===== src/rtl/hazard_ctrl_pkg.sv =====
// -----------------------------------------------------------------------------
// hazard_ctrl_pkg
// Shared pipeline definitions for the hazard / halt control block.
//   state_e      : hazard controller state encoding (RUN, DRAIN, HALTED)
//   REG_ZERO     : architectural zero register index, never a hazard source
//   DRAIN_CNT_W  : width of the drain sequencing counter
//   is_load_use  : load-use hazard predicate against the registered ID_EX outputs
// -----------------------------------------------------------------------------
package hazard_ctrl_pkg;

    typedef enum logic [1:0] {
        RUN    = 2'd0,
        DRAIN  = 2'd1,
        HALTED = 2'd2
    } state_e;

    localparam logic [4:0] REG_ZERO    = 5'd0;
    localparam int         DRAIN_CNT_W = 4;

    // A load in EX blocks the instruction in ID if it writes a register the
    // ID instruction reads. rt only counts when the ID instruction actually
    // sources it (stores/branches/R-type), and r0 is hardwired so never stalls.
    function automatic logic is_load_use(
        input logic       ex_mem_to_reg,
        input logic [4:0] ex_rt,
        input logic [4:0] id_rs,
        input logic [4:0] id_rt,
        input logic       id_uses_rt
    );
        return ex_mem_to_reg && (ex_rt != REG_ZERO) &&
               ((ex_rt == id_rs) || (id_uses_rt && (ex_rt == id_rt)));
    endfunction

endpackage : hazard_ctrl_pkg


===== src/rtl/hazard_ctrl_sat_counter.sv =====
// -----------------------------------------------------------------------------
// hazard_ctrl_sat_counter
// Event counter that saturates at all-ones instead of wrapping.
//   clock : counting clock (rising edge)
//   reset : asynchronous, active-high clear
//   inc   : count one event this cycle
//   count : events since reset, saturating at 2**CNT_W-1
// -----------------------------------------------------------------------------
module hazard_ctrl_sat_counter #(
    parameter int CNT_W = 32
) (
    input  logic             clock,
    input  logic             reset,
    input  logic             inc,
    output logic [CNT_W-1:0] count
);

    logic [CNT_W-1:0] count_q;
    logic [CNT_W-1:0] count_d;

    always_comb begin
        count_d = count_q;
        if (inc && (count_q != {CNT_W{1'b1}})) begin
            count_d = count_q + {{(CNT_W-1){1'b0}}, 1'b1};
        end
    end

    // NOTE: state is updated with non-blocking assignments so every flop samples
    // the pre-edge values, independent of the order the simulator runs blocks.
    always_ff @(posedge clock or posedge reset) begin
        if (reset) begin
            count_q <= '0;
        end else begin
            count_q <= count_d;
        end
    end

    assign count = count_q;

endmodule : hazard_ctrl_sat_counter


===== src/rtl/hazard_ctrl.sv =====
// -----------------------------------------------------------------------------
// hazard_ctrl
// Pipeline hazard and halt controller sitting on the control side of ID_EX.
// Stalls on load-use, squashes the wrong-path fetch on taken branches, and
// drains the pipeline on a halt so the debug unit sees it quiescent.
//   clock, reset  : pipeline clock, asynchronous active-high reset
//   idRs, idRt    : source fields of the instruction in ID
//   idUsesRt      : ID instruction reads rt
//   exMemToReg    : a load is in EX (ID_EX memToRegOut)
//   exRt          : load destination register (ID_EX rtOut)
//   branchTaken   : branch/jump resolved taken in ID
//   haltDetect    : halt opcode decoded in ID
//   resume        : debug-unit pulse to leave HALTED
//   pcWrite       : PC load enable
//   ifIdWrite     : IF_ID load enable
//   ifIdClr       : IF_ID synchronous clear
//   idExClr       : ID_EX syncClr, inserts a bubble
//   halted        : pipeline drained and frozen
//   stallCnt      : saturating count of load-use stall cycles
//   flushCnt      : saturating count of branch flush cycles
// -----------------------------------------------------------------------------
module hazard_ctrl
    import hazard_ctrl_pkg::*;
#(
    parameter int DRAIN_CYCLES = 4,
    parameter int CNT_W        = 32
) (
    input  logic             clock,
    input  logic             reset,
    input  logic [4:0]       idRs,
    input  logic [4:0]       idRt,
    input  logic             idUsesRt,
    input  logic             exMemToReg,
    input  logic [4:0]       exRt,
    input  logic             branchTaken,
    input  logic             haltDetect,
    input  logic             resume,
    output logic             pcWrite,
    output logic             ifIdWrite,
    output logic             ifIdClr,
    output logic             idExClr,
    output logic             halted,
    output logic [CNT_W-1:0] stallCnt,
    output logic [CNT_W-1:0] flushCnt
);

    localparam logic [DRAIN_CNT_W-1:0] DRAIN_LAST = DRAIN_CNT_W'(DRAIN_CYCLES - 1);

    state_e                  state_q;
    state_e                  state_d;
    logic [DRAIN_CNT_W-1:0]  drain_cnt_q;
    logic [DRAIN_CNT_W-1:0]  drain_cnt_d;

    logic load_use;
    logic pc_write;
    logic if_id_write;
    logic if_id_clr;
    logic id_ex_clr;
    logic stall_inc;
    logic flush_inc;

    assign load_use = is_load_use(exMemToReg, exRt, idRs, idRt, idUsesRt);

    // NOTE: every signal written here gets a default first, so no path through
    // the case/if tree leaves one unassigned and no latch is inferred.
    always_comb begin
        state_d     = state_q;
        drain_cnt_d = drain_cnt_q;
        pc_write    = 1'b0;
        if_id_write = 1'b0;
        if_id_clr   = 1'b0;
        id_ex_clr   = 1'b1;
        stall_inc   = 1'b0;
        flush_inc   = 1'b0;

        case (state_q)
            RUN: begin
                drain_cnt_d = '0;
                if (load_use) begin
                    // One-cycle bubble; ID is re-presented next cycle, so a
                    // coincident branch or halt is simply seen again then.
                    stall_inc = 1'b1;
                end else if (haltDetect) begin
                    // Halt itself is kept out of EX; start draining.
                    state_d = DRAIN;
                end else if (branchTaken) begin
                    pc_write    = 1'b1;
                    if_id_write = 1'b1;
                    if_id_clr   = 1'b1;
                    id_ex_clr   = 1'b0;
                    flush_inc   = 1'b1;
                end else begin
                    pc_write    = 1'b1;
                    if_id_write = 1'b1;
                    id_ex_clr   = 1'b0;
                end
            end

            DRAIN: begin
                // Frozen front end; bubbles flow until older work retires.
                drain_cnt_d = drain_cnt_q + 1'b1;
                if (drain_cnt_q == DRAIN_LAST) begin
                    state_d     = HALTED;
                    drain_cnt_d = '0;
                end
            end

            HALTED: begin
                if (resume) begin
                    state_d = RUN;
                end
            end

            default: begin
                state_d     = RUN;
                drain_cnt_d = '0;
            end
        endcase

        // During reset the front end is frozen and EX is held empty, whatever
        // the (already reset) state register says.
        if (reset) begin
            pc_write    = 1'b0;
            if_id_write = 1'b0;
            if_id_clr   = 1'b0;
            id_ex_clr   = 1'b1;
            stall_inc   = 1'b0;
            flush_inc   = 1'b0;
        end
    end

    always_ff @(posedge clock or posedge reset) begin
        if (reset) begin
            state_q     <= RUN;
            drain_cnt_q <= '0;
        end else begin
            state_q     <= state_d;
            drain_cnt_q <= drain_cnt_d;
        end
    end

    hazard_ctrl_sat_counter #(
        .CNT_W (CNT_W)
    ) u_stall_cnt (
        .clock (clock),
        .reset (reset),
        .inc   (stall_inc),
        .count (stallCnt)
    );

    hazard_ctrl_sat_counter #(
        .CNT_W (CNT_W)
    ) u_flush_cnt (
        .clock (clock),
        .reset (reset),
        .inc   (flush_inc),
        .count (flushCnt)
    );

    assign pcWrite   = pc_write;
    assign ifIdWrite = if_id_write;
    assign ifIdClr   = if_id_clr;
    assign idExClr   = id_ex_clr;
    assign halted    = (state_q == HALTED);

endmodule : hazard_ctrl


===== config.mk =====
export PLATFORM = asap7
export DESIGN_NAME = hazard_ctrl
export DESIGN_NICKNAME = d
export VERILOG_FILES = /design/src/rtl/hazard_ctrl_pkg.sv /design/src/rtl/hazard_ctrl_sat_counter.sv /design/src/rtl/hazard_ctrl.sv
export SDC_FILE = /design/constraint.sdc
export NUM_CORES = 1
export LEC_CHECK = 0
export ABC_AREA = 0
export BUFFER_PORTS_ARGS = -buffer_cell BUFx4_ASAP7_75t_R
export CAP_MARGIN = 15
export CORE_AREA = 1 1 10.7 10.9
export CORNER = BC
export CTS_BUF_LIST = BUFx2_ASAP7_75t_R BUFx4_ASAP7_75t_R BUFx8_ASAP7_75t_R
export DETAILED_ROUTE_END_ITERATION = 10
export DIE_AREA = 0 0 11.7 11.9
export PLACE_DENSITY_LB_ADDON = 0.12
export SLEW_MARGIN = 30
export SYNTH_ARGS = -nofsm -noshare
export SYNTH_HDL_FRONTEND = slang
export SYNTH_SLANG_ARGS = --single-unit

===== constraint.sdc =====
# times in ps, capacitances in fF
create_clock -name clock -period 710 [get_ports clock]
set_input_delay 71 -clock clock [delete_from_list [all_inputs] [get_ports clock]]
set_output_delay 71 -clock clock [all_outputs]
set_load 1 [all_outputs]

# == After elaboration in Yosys (flattened, before gate mapping) ==
# Index checks and enable logic that the tools add are counted.
# W data, S select, Z words.
# word_totals
reg_bits,70
latch_bits,0
ram_bits,0
romBits,0
inputBits,22
out_inout_bits,69
word_cells,50
n_memories,0
# classes
add_sub_neg,3
mul,0
n_div,0
order_cmp,0
eq_ne,11
shift,0
muxes,23
n_bitwise,0
reduce_logical,9
# op_table
op,count
$add A32 B1 Y32 const B,2
$ne A32 B32 Y1 const B,2
$mux W1,16
$eq A5 B5 Y1,2
$mux W2,4
$ne A2 B2 Y1 const B,4
$pmux W4 S2,1
$pmux W2 S3,1
$logic_and A1 B1 Y1,5
$reduce_bool A5 Y1,1
$add A4 B1 Y4 const B,1
$eq A4 B2 Y1 const B,1
$mux W4,1
$reduce_and A4 Y1,1
$eq A2 B1 Y1 const B,1
$eq A2 B2 Y1 const B,1
$logic_not A2 Y1,1
$logic_or A1 B1 Y1,1

# == Longest topological paths before layout ==
# Gate-level depths: netlist of the first run.
# depth
depth_word,8
ltp_mapped,7
mapped_depth_nobuf,6

# == Modules after synthesis ==
# A second synthesis of the first run with hierarchy kept.
# unflattened
cells_unflattened,392
hier_area_um2,58.393
# modules_own_cells
module,instances,cells_per_inst,area_each_um2
hazard_ctrl_sat_counter,2,166,25.092
hazard_ctrl,1,60,8.209

# == Worst setup path after synthesis of the first run ==
# No wires, ideal clock.
# synth_timing
path_type,input port to output port
from,input reset
to,output ifIdClr
arrival_ps,326.0
path_slack_ps,313.0
stages,6
path_cell_list,INVx1 -> AND3x1 -> NAND2x1 -> AO211x2 -> BUFx2 -> INVx1
# synth_via
elab_chain_cells,1
# synth_rtl
element,line,rtl
start: declaration,hazard_ctrl.sv:29,"input logic reset,"
$mux W1,hazard_ctrl.sv:122,if (reset) begin
end: declaration,hazard_ctrl.sv:40,"output logic ifIdClr,"
# No other way between the ends.

# == Final worst setup path of the first run ==
# layout_timing
from,input exRt[2]
to,output ifIdClr
# layout_via
elab_chain_cells,7
# layout_rtl
element,line,rtl
start: declaration,hazard_ctrl.sv:34,"input logic [4:0] exRt,"
$eq A5 B5 Y1,hazard_ctrl_pkg.sv:31,((ex_rt == id_rs) || (id_uses_rt && (ex_rt == id_rt)));
$logic_and A1 B1 Y1,hazard_ctrl_pkg.sv:31,
$logic_or A1 B1 Y1,hazard_ctrl_pkg.sv:31,
$logic_and A1 B1 Y1 (*),hazard_ctrl_pkg.sv:30,return ex_mem_to_reg && (ex_rt != REG_ZERO) &&
$mux W1 (*),hazard_ctrl.sv:79,if (load_use) begin
$mux W1 (*),hazard_ctrl.sv:76,case (state_q)
$mux W1 (*),hazard_ctrl.sv:122,
# Mark *: on every way between the ends. The rest lies on a longest branch, timed or not.

==> results of run 1 <==
[cell families (layout without fill, tap and decap cells)]
group,after synthesis,in the layout,synth area share [%]
AO/OA/AOI/OAI,16,16,3.269
XOR/XNOR,71,71,20.08
buffers and inverters,92,185,7.765
flip-flops,70,70,46.49
other,1,70,0.07663
AND/OR/NAND/NOR,127,127,22.32
[state kept, by name (all words and copies together), names as in the netlist]
| name | cells |
|---|---|
| drain_cnt_q | 4 |
| state_q | 2 |
| u_flush_cnt.count | 32 |
| u_stall_cnt.count | 32 |
[final timing paths]
| check | startpoint | endpoint | depth (start not counted) |
|---|---|---|---|
| min in group asynchronous | reset | drain_cnt_q[3] | 2 |
| worst max-delay path | exRt[2] | ifIdClr | 7 |
| worst min register to register | u_flush_cnt.count[31] | u_flush_cnt.count[31] | 1 |
| worst max register to register | u_stall_cnt.count[0] | u_stall_cnt.count[10] | 6 |
| max in group asynchronous | reset | u_flush_cnt.count[19] | 4 |
| worst min-delay path | resume | state_q[1] | 2 |
[placed cells by master (no fill, tap or decap), types with 3 or more instances in the layout]
| cell type | n |
|---|---|
| OR3x4 | 3 |
| OR4x2 | 6 |
| OR5x1 | 20 |
| OR3x1 | 30 |
| OR4x1 | 40 |
| INVx1 | 77 |
| NOR2x1 | 7 |
| BUFx2 | 10 |
| BUFx4 | 90 |
| NAND2x1 | 4 |
| OAI21x1 | 5 |
| TIEHIx1 | 70 |
| DFFASRHQNx1 | 70 |
| OR2x2 | 5 |
| AND2x2 | 4 |
| AND3x1 | 3 |
| AO21x1 | 6 |
| XNOR2x1 | 5 |
| XNOR2x2 | 66 |
[power by group]
part           internal, uW  switching [uW]
Combinational          39.3            30.5
Clock                  33.6            50.8
Sequential              103            15.0
Total                   176            96.3
[metal layers]
layer	wire, microns	up-vias	GRT usage [%]
M7	0	-	0
M6	0	0	0
M5	43	0	3.138
M4	119	50	3.644
M3	496	259	17.79
M2	339	2086	19.85
M1	-	1494	-
[synth_stat cells, types with 4 or more instances]
cell	n
INVx1	78
XNOR2x1	5
OAI21x1	5
OR2x2	5
DFFASRHQNx1	70
XNOR2x2	66
AND2x2	4
OR5x1	20
NAND2x1	4
AO21x1	6
BUFx2	14
OR4x1	40
OR4x2	6
NOR2x1	7
OR3x1	30
[worst max-delay path, stage by stage]
cell and delay, ps:
BUFx4 18, XNOR2x2 20, AND5x1 30, AO21x1 22, AO211x2 57, INVx1 11, BUFx4 21
[area by class of cell]
type	count	area share (%)
repair buffers	92	13.59
well taps	72	2.903
clock inverters	3	0.3225
inverters	78	4.737
multi-input cells	214	36.04
tie cells	70	4.233
clock buffers	12	1.492
flip-flops and latches	70	36.69
[per-stage QoR]
| stage | setup WS (ps) | utilization [%] | area [sq um] | hold WS (ps) | std cells |
|---|---|---|---|---|---|
| 2_1_floorplan | 313.0 | - | 60.10 | 38.21 | 446 |
| 3_3_place_gp | 327.4 | 74.91 | 70.38 | 39.70 | 594 |
| 3_5_place_dp | 325.7 | 74.91 | 70.38 | 39.89 | 594 |
| 4_1_cts | 325.7 | 76.30 | 71.69 | 31.68 | 609 |
| 5_1_grt | 372.8 | 76.99 | 72.33 | 30.31 | 611 |
| 6_report | 381.3 | 76.99 | 72.33 | 32.37 | 611 |
==> impl_metrics.json, run 1 <==
{
  "skew_ps": 4.650,
  "die_h_microns": 11.90,
  "core_sq_um": 93.95,
  "first_pass_iters": 5,
  "layout.nets": 557,
  "yosys-top-cells-area": "DFFASRHQNx1 (46%), XNOR2x2 (19%), OR4x1 (7.2%)",
  "max-cap-violations": 0,
  "wl_per_cell_microns": 1.633,
  "grt_overflow": 0,
  "r2r_setup_slack_ps": 382,
  "peakVddDrop_mv": 1.734,
  "syn_area_per_cell_sq_um": 0.1514,
  "port_buffers": 90,
  "area_growth_pct": 26.72,
  "clk_latency_ps": 45,
  "vias_per_cell": 6.365,
  "status": "completed",
  "dr.first_iter.drc_count": 99,
  "first_global_vias": 3757,
  "num_antenna_cells": 0,
  "cp-end-kind": "output pin",
  "min_path_type": "input pin to register",
  "root_buffer": "BUFx2",
  "setup_tns_ps": 0,
  "nFillCells": 472,
  "syn_inst": 377,
  "ys_types": 26,
  "synth_top_area_share_pct": 46.49,
  "hpwlAfterDp_microns": 756.1,
  "tritoncts": "built",
  "relSlewSlack_pct": 48.83,
  "cts_setup_buffers": 0,
  "ys_seq_area_share_pct": 46.49,
  "regArea_sq_um": 26.54,
  "cts-hold-fix-buffers": 0,
  "ctsResizeCount": 0,
  "power_leakage_uw": 0.03962,
  "grt_start_max_net_pins": 72,
  "gp_congestion": 0.5211,
  "grt_first_pass_wirelength_microns": 1663,
  "p_per_area_mw_per_mm2": 3768,
  "fin_crit_sh_pct": 46.30,
  "ios": 91,
  "synth-seq-cells": 70,
  "clk_pin_slew_ps": 24,
  "synth_ff_type": "DFFASRHQNx1",
  "die-area_sq_um": 139.2,
  "multi_input_area_sq_um": 26.07,
  "synth_top_area_cell": "DFFASRHQNx1",
  "vias": 3889,
  "num_rows": 36,
  "drtAntennaViolNets": 0,
  "rsz0062_at_grt": "false",
  "async_reset_ff_share_pct": 100.0,
  "tightestPinTransition_ps": 163.7,
  "syn_area_sq_um": 57.08,
  "p_total_uw": 272.5,
  "routed_wl_microns": 998,
  "cts_buffer_depth": 2,
  "htree_num_levels": 3,
  "cp.required_ps": 639,
  "slew_violations": 0,
  "die_w_microns": 11.70,
  "crit_fanout": 32,
  "crit_arrival_ps": 258,
  "start_util_pct": 60.75,
  "yosys_warnings": 1,
  "path_class": "input pin to output pin",
  "final-hold-violation-count": 0,
  "numClockSinks": 70,
  "startpoint_type": "input pin",
  "cts_buffers": 9,
  "setup_viol": 0,
  "drc_errors": 0,
  "finalCriticalPeriod_ps": 328.7,
  "grt_usage_pct": 9.002,
  "drive_gt1_share_pct": 36.18,
  "fmax_ghz": 3.042
}
No activity file was read; power rests on OpenSTA's default activity.
==> run 2, diff against run 1 <==
--- a/config.mk
+++ b/config.mk
@@ -8,11 +8,11 @@
 export ABC_AREA = 0
 export BUFFER_PORTS_ARGS = -buffer_cell BUFx4_ASAP7_75t_R
 export CAP_MARGIN = 15
-export CORE_AREA = 1 1 10.7 10.9
+export CORE_AREA = 1 1 11.2 11.4
 export CORNER = BC
 export CTS_BUF_LIST = BUFx2_ASAP7_75t_R BUFx4_ASAP7_75t_R BUFx8_ASAP7_75t_R
 export DETAILED_ROUTE_END_ITERATION = 10
-export DIE_AREA = 0 0 11.7 11.9
+export DIE_AREA = 0 0 12.2 12.4
 export PLACE_DENSITY_LB_ADDON = 0.12
 export SLEW_MARGIN = 30
 export SYNTH_ARGS = -nofsm -noshare
==> constraint.sdc (replaced) <==
# times in ps, capacitances in fF
create_clock -name clock -period 310 [get_ports clock]
set_input_delay 31 -clock clock [delete_from_list [all_inputs] [get_ports clock]]
set_output_delay 31 -clock clock [all_outputs]
set_load 1 [all_outputs]
==> run 2 against run 1 <==
  * Final cell count grew 2.0%
  * Worst hold slack worse by 18 ps
  * Register-to-register slack worse by 350 ps
  * Largest cell class unchanged
==> impl_metrics.json, run 2 (same netlist as run 1, synthesis figures left out) <==
{
  "status": "completed",
  "num_antenna_cells": 0,
  "finalCriticalPeriod_ps": 281.0,
  "layout.nets": 564,
  "hpwlAfterDp_microns": 777.1,
  "crit_fanout": 6,
  "die_h_microns": 12.40,
  "use_m3_pct": 16.21,
  "tritoncts": "built",
  "area_growth_pct": 27.33,
  "dr.first_iter.drc_count": 70,
  "max-cap-violations": 0,
  "cts_buffers": 9,
  "reg2reg_from": "u_flush_cnt.count[0]",
  "rsz0062_at_grt": "false",
  "num_rows": 38,
  "tightestPinTransition_ps": 176.3,
  "grt_start_max_net_pins": 71,
  "fin_area_sq_um": 72.68,
  "p_total_uw": 635.4,
  "rr_worst_depth": 6,
  "start_util_pct": 54.80,
  "die_w_microns": 12.20,
  "drive_gt1_share_pct": 37.11,
  "peakVddDrop_mv": 2.716,
  "vias_per_cell": 6.429,
  "cts_buffer_depth": 2,
  "setup_tns_ps": 0,
  "skew_ps": 4.223,
  "gp_congestion": 0.5755,
  "cp.required_ps": 343,
  "wl_m2_microns": 371,
  "fmax_ghz": 3.558,
  "m2_usage_pct": 19.17,
  "busiest_layer": "M2",
  "path_class": "register to register",
  "grt_overflow": 0,
  "relSlewSlack_pct": 44.92,
  "crit_arrival_ps": 314,
  "routed_wl_microns": 1040,
  "min_from": "haltDetect",
  "final_common_cell": "BUFx4",
  "drc_errors": 0,
  "startpoint_type": "register",
  "fin_crit_sh_pct": 90.66,
  "layout_setup_ws_ps": 28.96,
  "wl_m4_microns": 130,
  "clk_latency_ps": 47,
  "first_global_vias": 3762,
  "htree_num_levels": 3,
  "first_pass_iters": 3,
  "hold_path_depth": 4,
  "ctsResizeCount": 0,
  "die-area_sq_um": 151.3,
  "root_buffer": "BUFx2",
  "numClockSinks": 70,
  "dp_slack_ps": 35.95,
  "cp-end-kind": "register",
  "m4_usage_pct": 4.237,
  "r2r-end": "u_flush_cnt.count[27]",
  "setup_viol": 0,
  "drtAntennaViolNets": 0,
  "final-hold-violation-count": 0,
  "ios": 91,
  "min_path_type": "input pin to register",
  "holdPathEnd": "state_q[0]",
  "wl_per_cell_microns": 1.669,
  "p_per_area_mw_per_mm2": 8742,
  "clk_pin_slew_ps": 24,
  "port_buffers": 90,
  "grt_first_pass_wirelength_microns": 1725,
  "mostFrequentLayoutCells": "BUFx4 (90), INVx1 (77), DFFASRHQNx1 (70), TIEHIx1 (70), XNOR2x2 (66)",
  "core_sq_um": 104.2,
  "power_leakage_uw": 0.04001,
  "fin_util_pct": 69.78,
  "postPlaceCellArea_sq_um": 71.17,
  "wl_m3_microns": 496,
  "grt_usage_pct": 8.633,
  "slew_violations": 0,
  "r2r_setup_slack_ps": 29,
  "vias": 4005
}
-- run 2: changes by cell type in the layout (fill, tap and decap cells not counted), sizes merged --
cell  delta
BUF      +8
-- run 2: worst max-delay path, stage by stage, from the launching register on --
cell and delay [ps]:
DFFASRHQNx1 60, OR5x1 42, OR5x1 42, OR3x2 33, OR4x2 41, OR5x1 39, XNOR2x1 10
-- run 2: layer usage --
metal  vias up  part of all wire [%]
M2        2191                    36
M6           0                     0
M5           0                   3.9
M7           -                     0
M4          54                    13
M3         249                    48
M1        1511                     -
-- run 2: metrics by stage --
| stage | cells | hold WS (ps) |
|---|---|---|
| after global placement | 605 | 40.24 |
| after floorplan | 446 | 25.36 |
| after CTS | 622 | 1.739 |
| after global routing | 623 | 11.08 |
| after detailed placement | 605 | 40.98 |
| final | 623 | 14.29 |
-- run 2: how the worst max path moves through the flow --
stage / startpoint / to / slack (ps) / depth (start not counted)
after global routing: u_flush_cnt.count[0] / u_flush_cnt.count[27] / 22 / 6
after floorplan: reset / u_flush_cnt.count[6] / 47 / 7
after global placement: u_flush_cnt.count[0] / u_flush_cnt.count[27] / 39 / 6
final: u_flush_cnt.count[0] / u_flush_cnt.count[27] / 29 / 6
after detailed placement: u_flush_cnt.count[0] / u_flush_cnt.count[27] / 36 / 6
after CTS: u_flush_cnt.count[0] / u_flush_cnt.count[27] / 31 / 6
-- run 2: area by class of cell --
type                       instances  area (sq um)
multi-input combinational        214         26.07
inverter                          78         3.426
clock inverter                     3        0.2187
tie                               70         3.062
sequential                        70         26.54
clock buffer                      13         1.152
tap                               76         2.216
fill                             554         31.48
timing repair buffer              99         10.00
-- run 2: where the power goes --
part | internal [uW] | total [uW] | switching [uW]
combinational | 90.0 | 164 | 73.4
sequential | 237 | 269 | 32.0
clock | 80.4 | 203 | 123
total | 407 | 635 | 228
-- run 2: what timing repair did --
item,CTS,global route
setup buffers,0,0
setup endpoints to repair,0,0
hold buffers,1,1
endpoints found under the hold margin,1,1
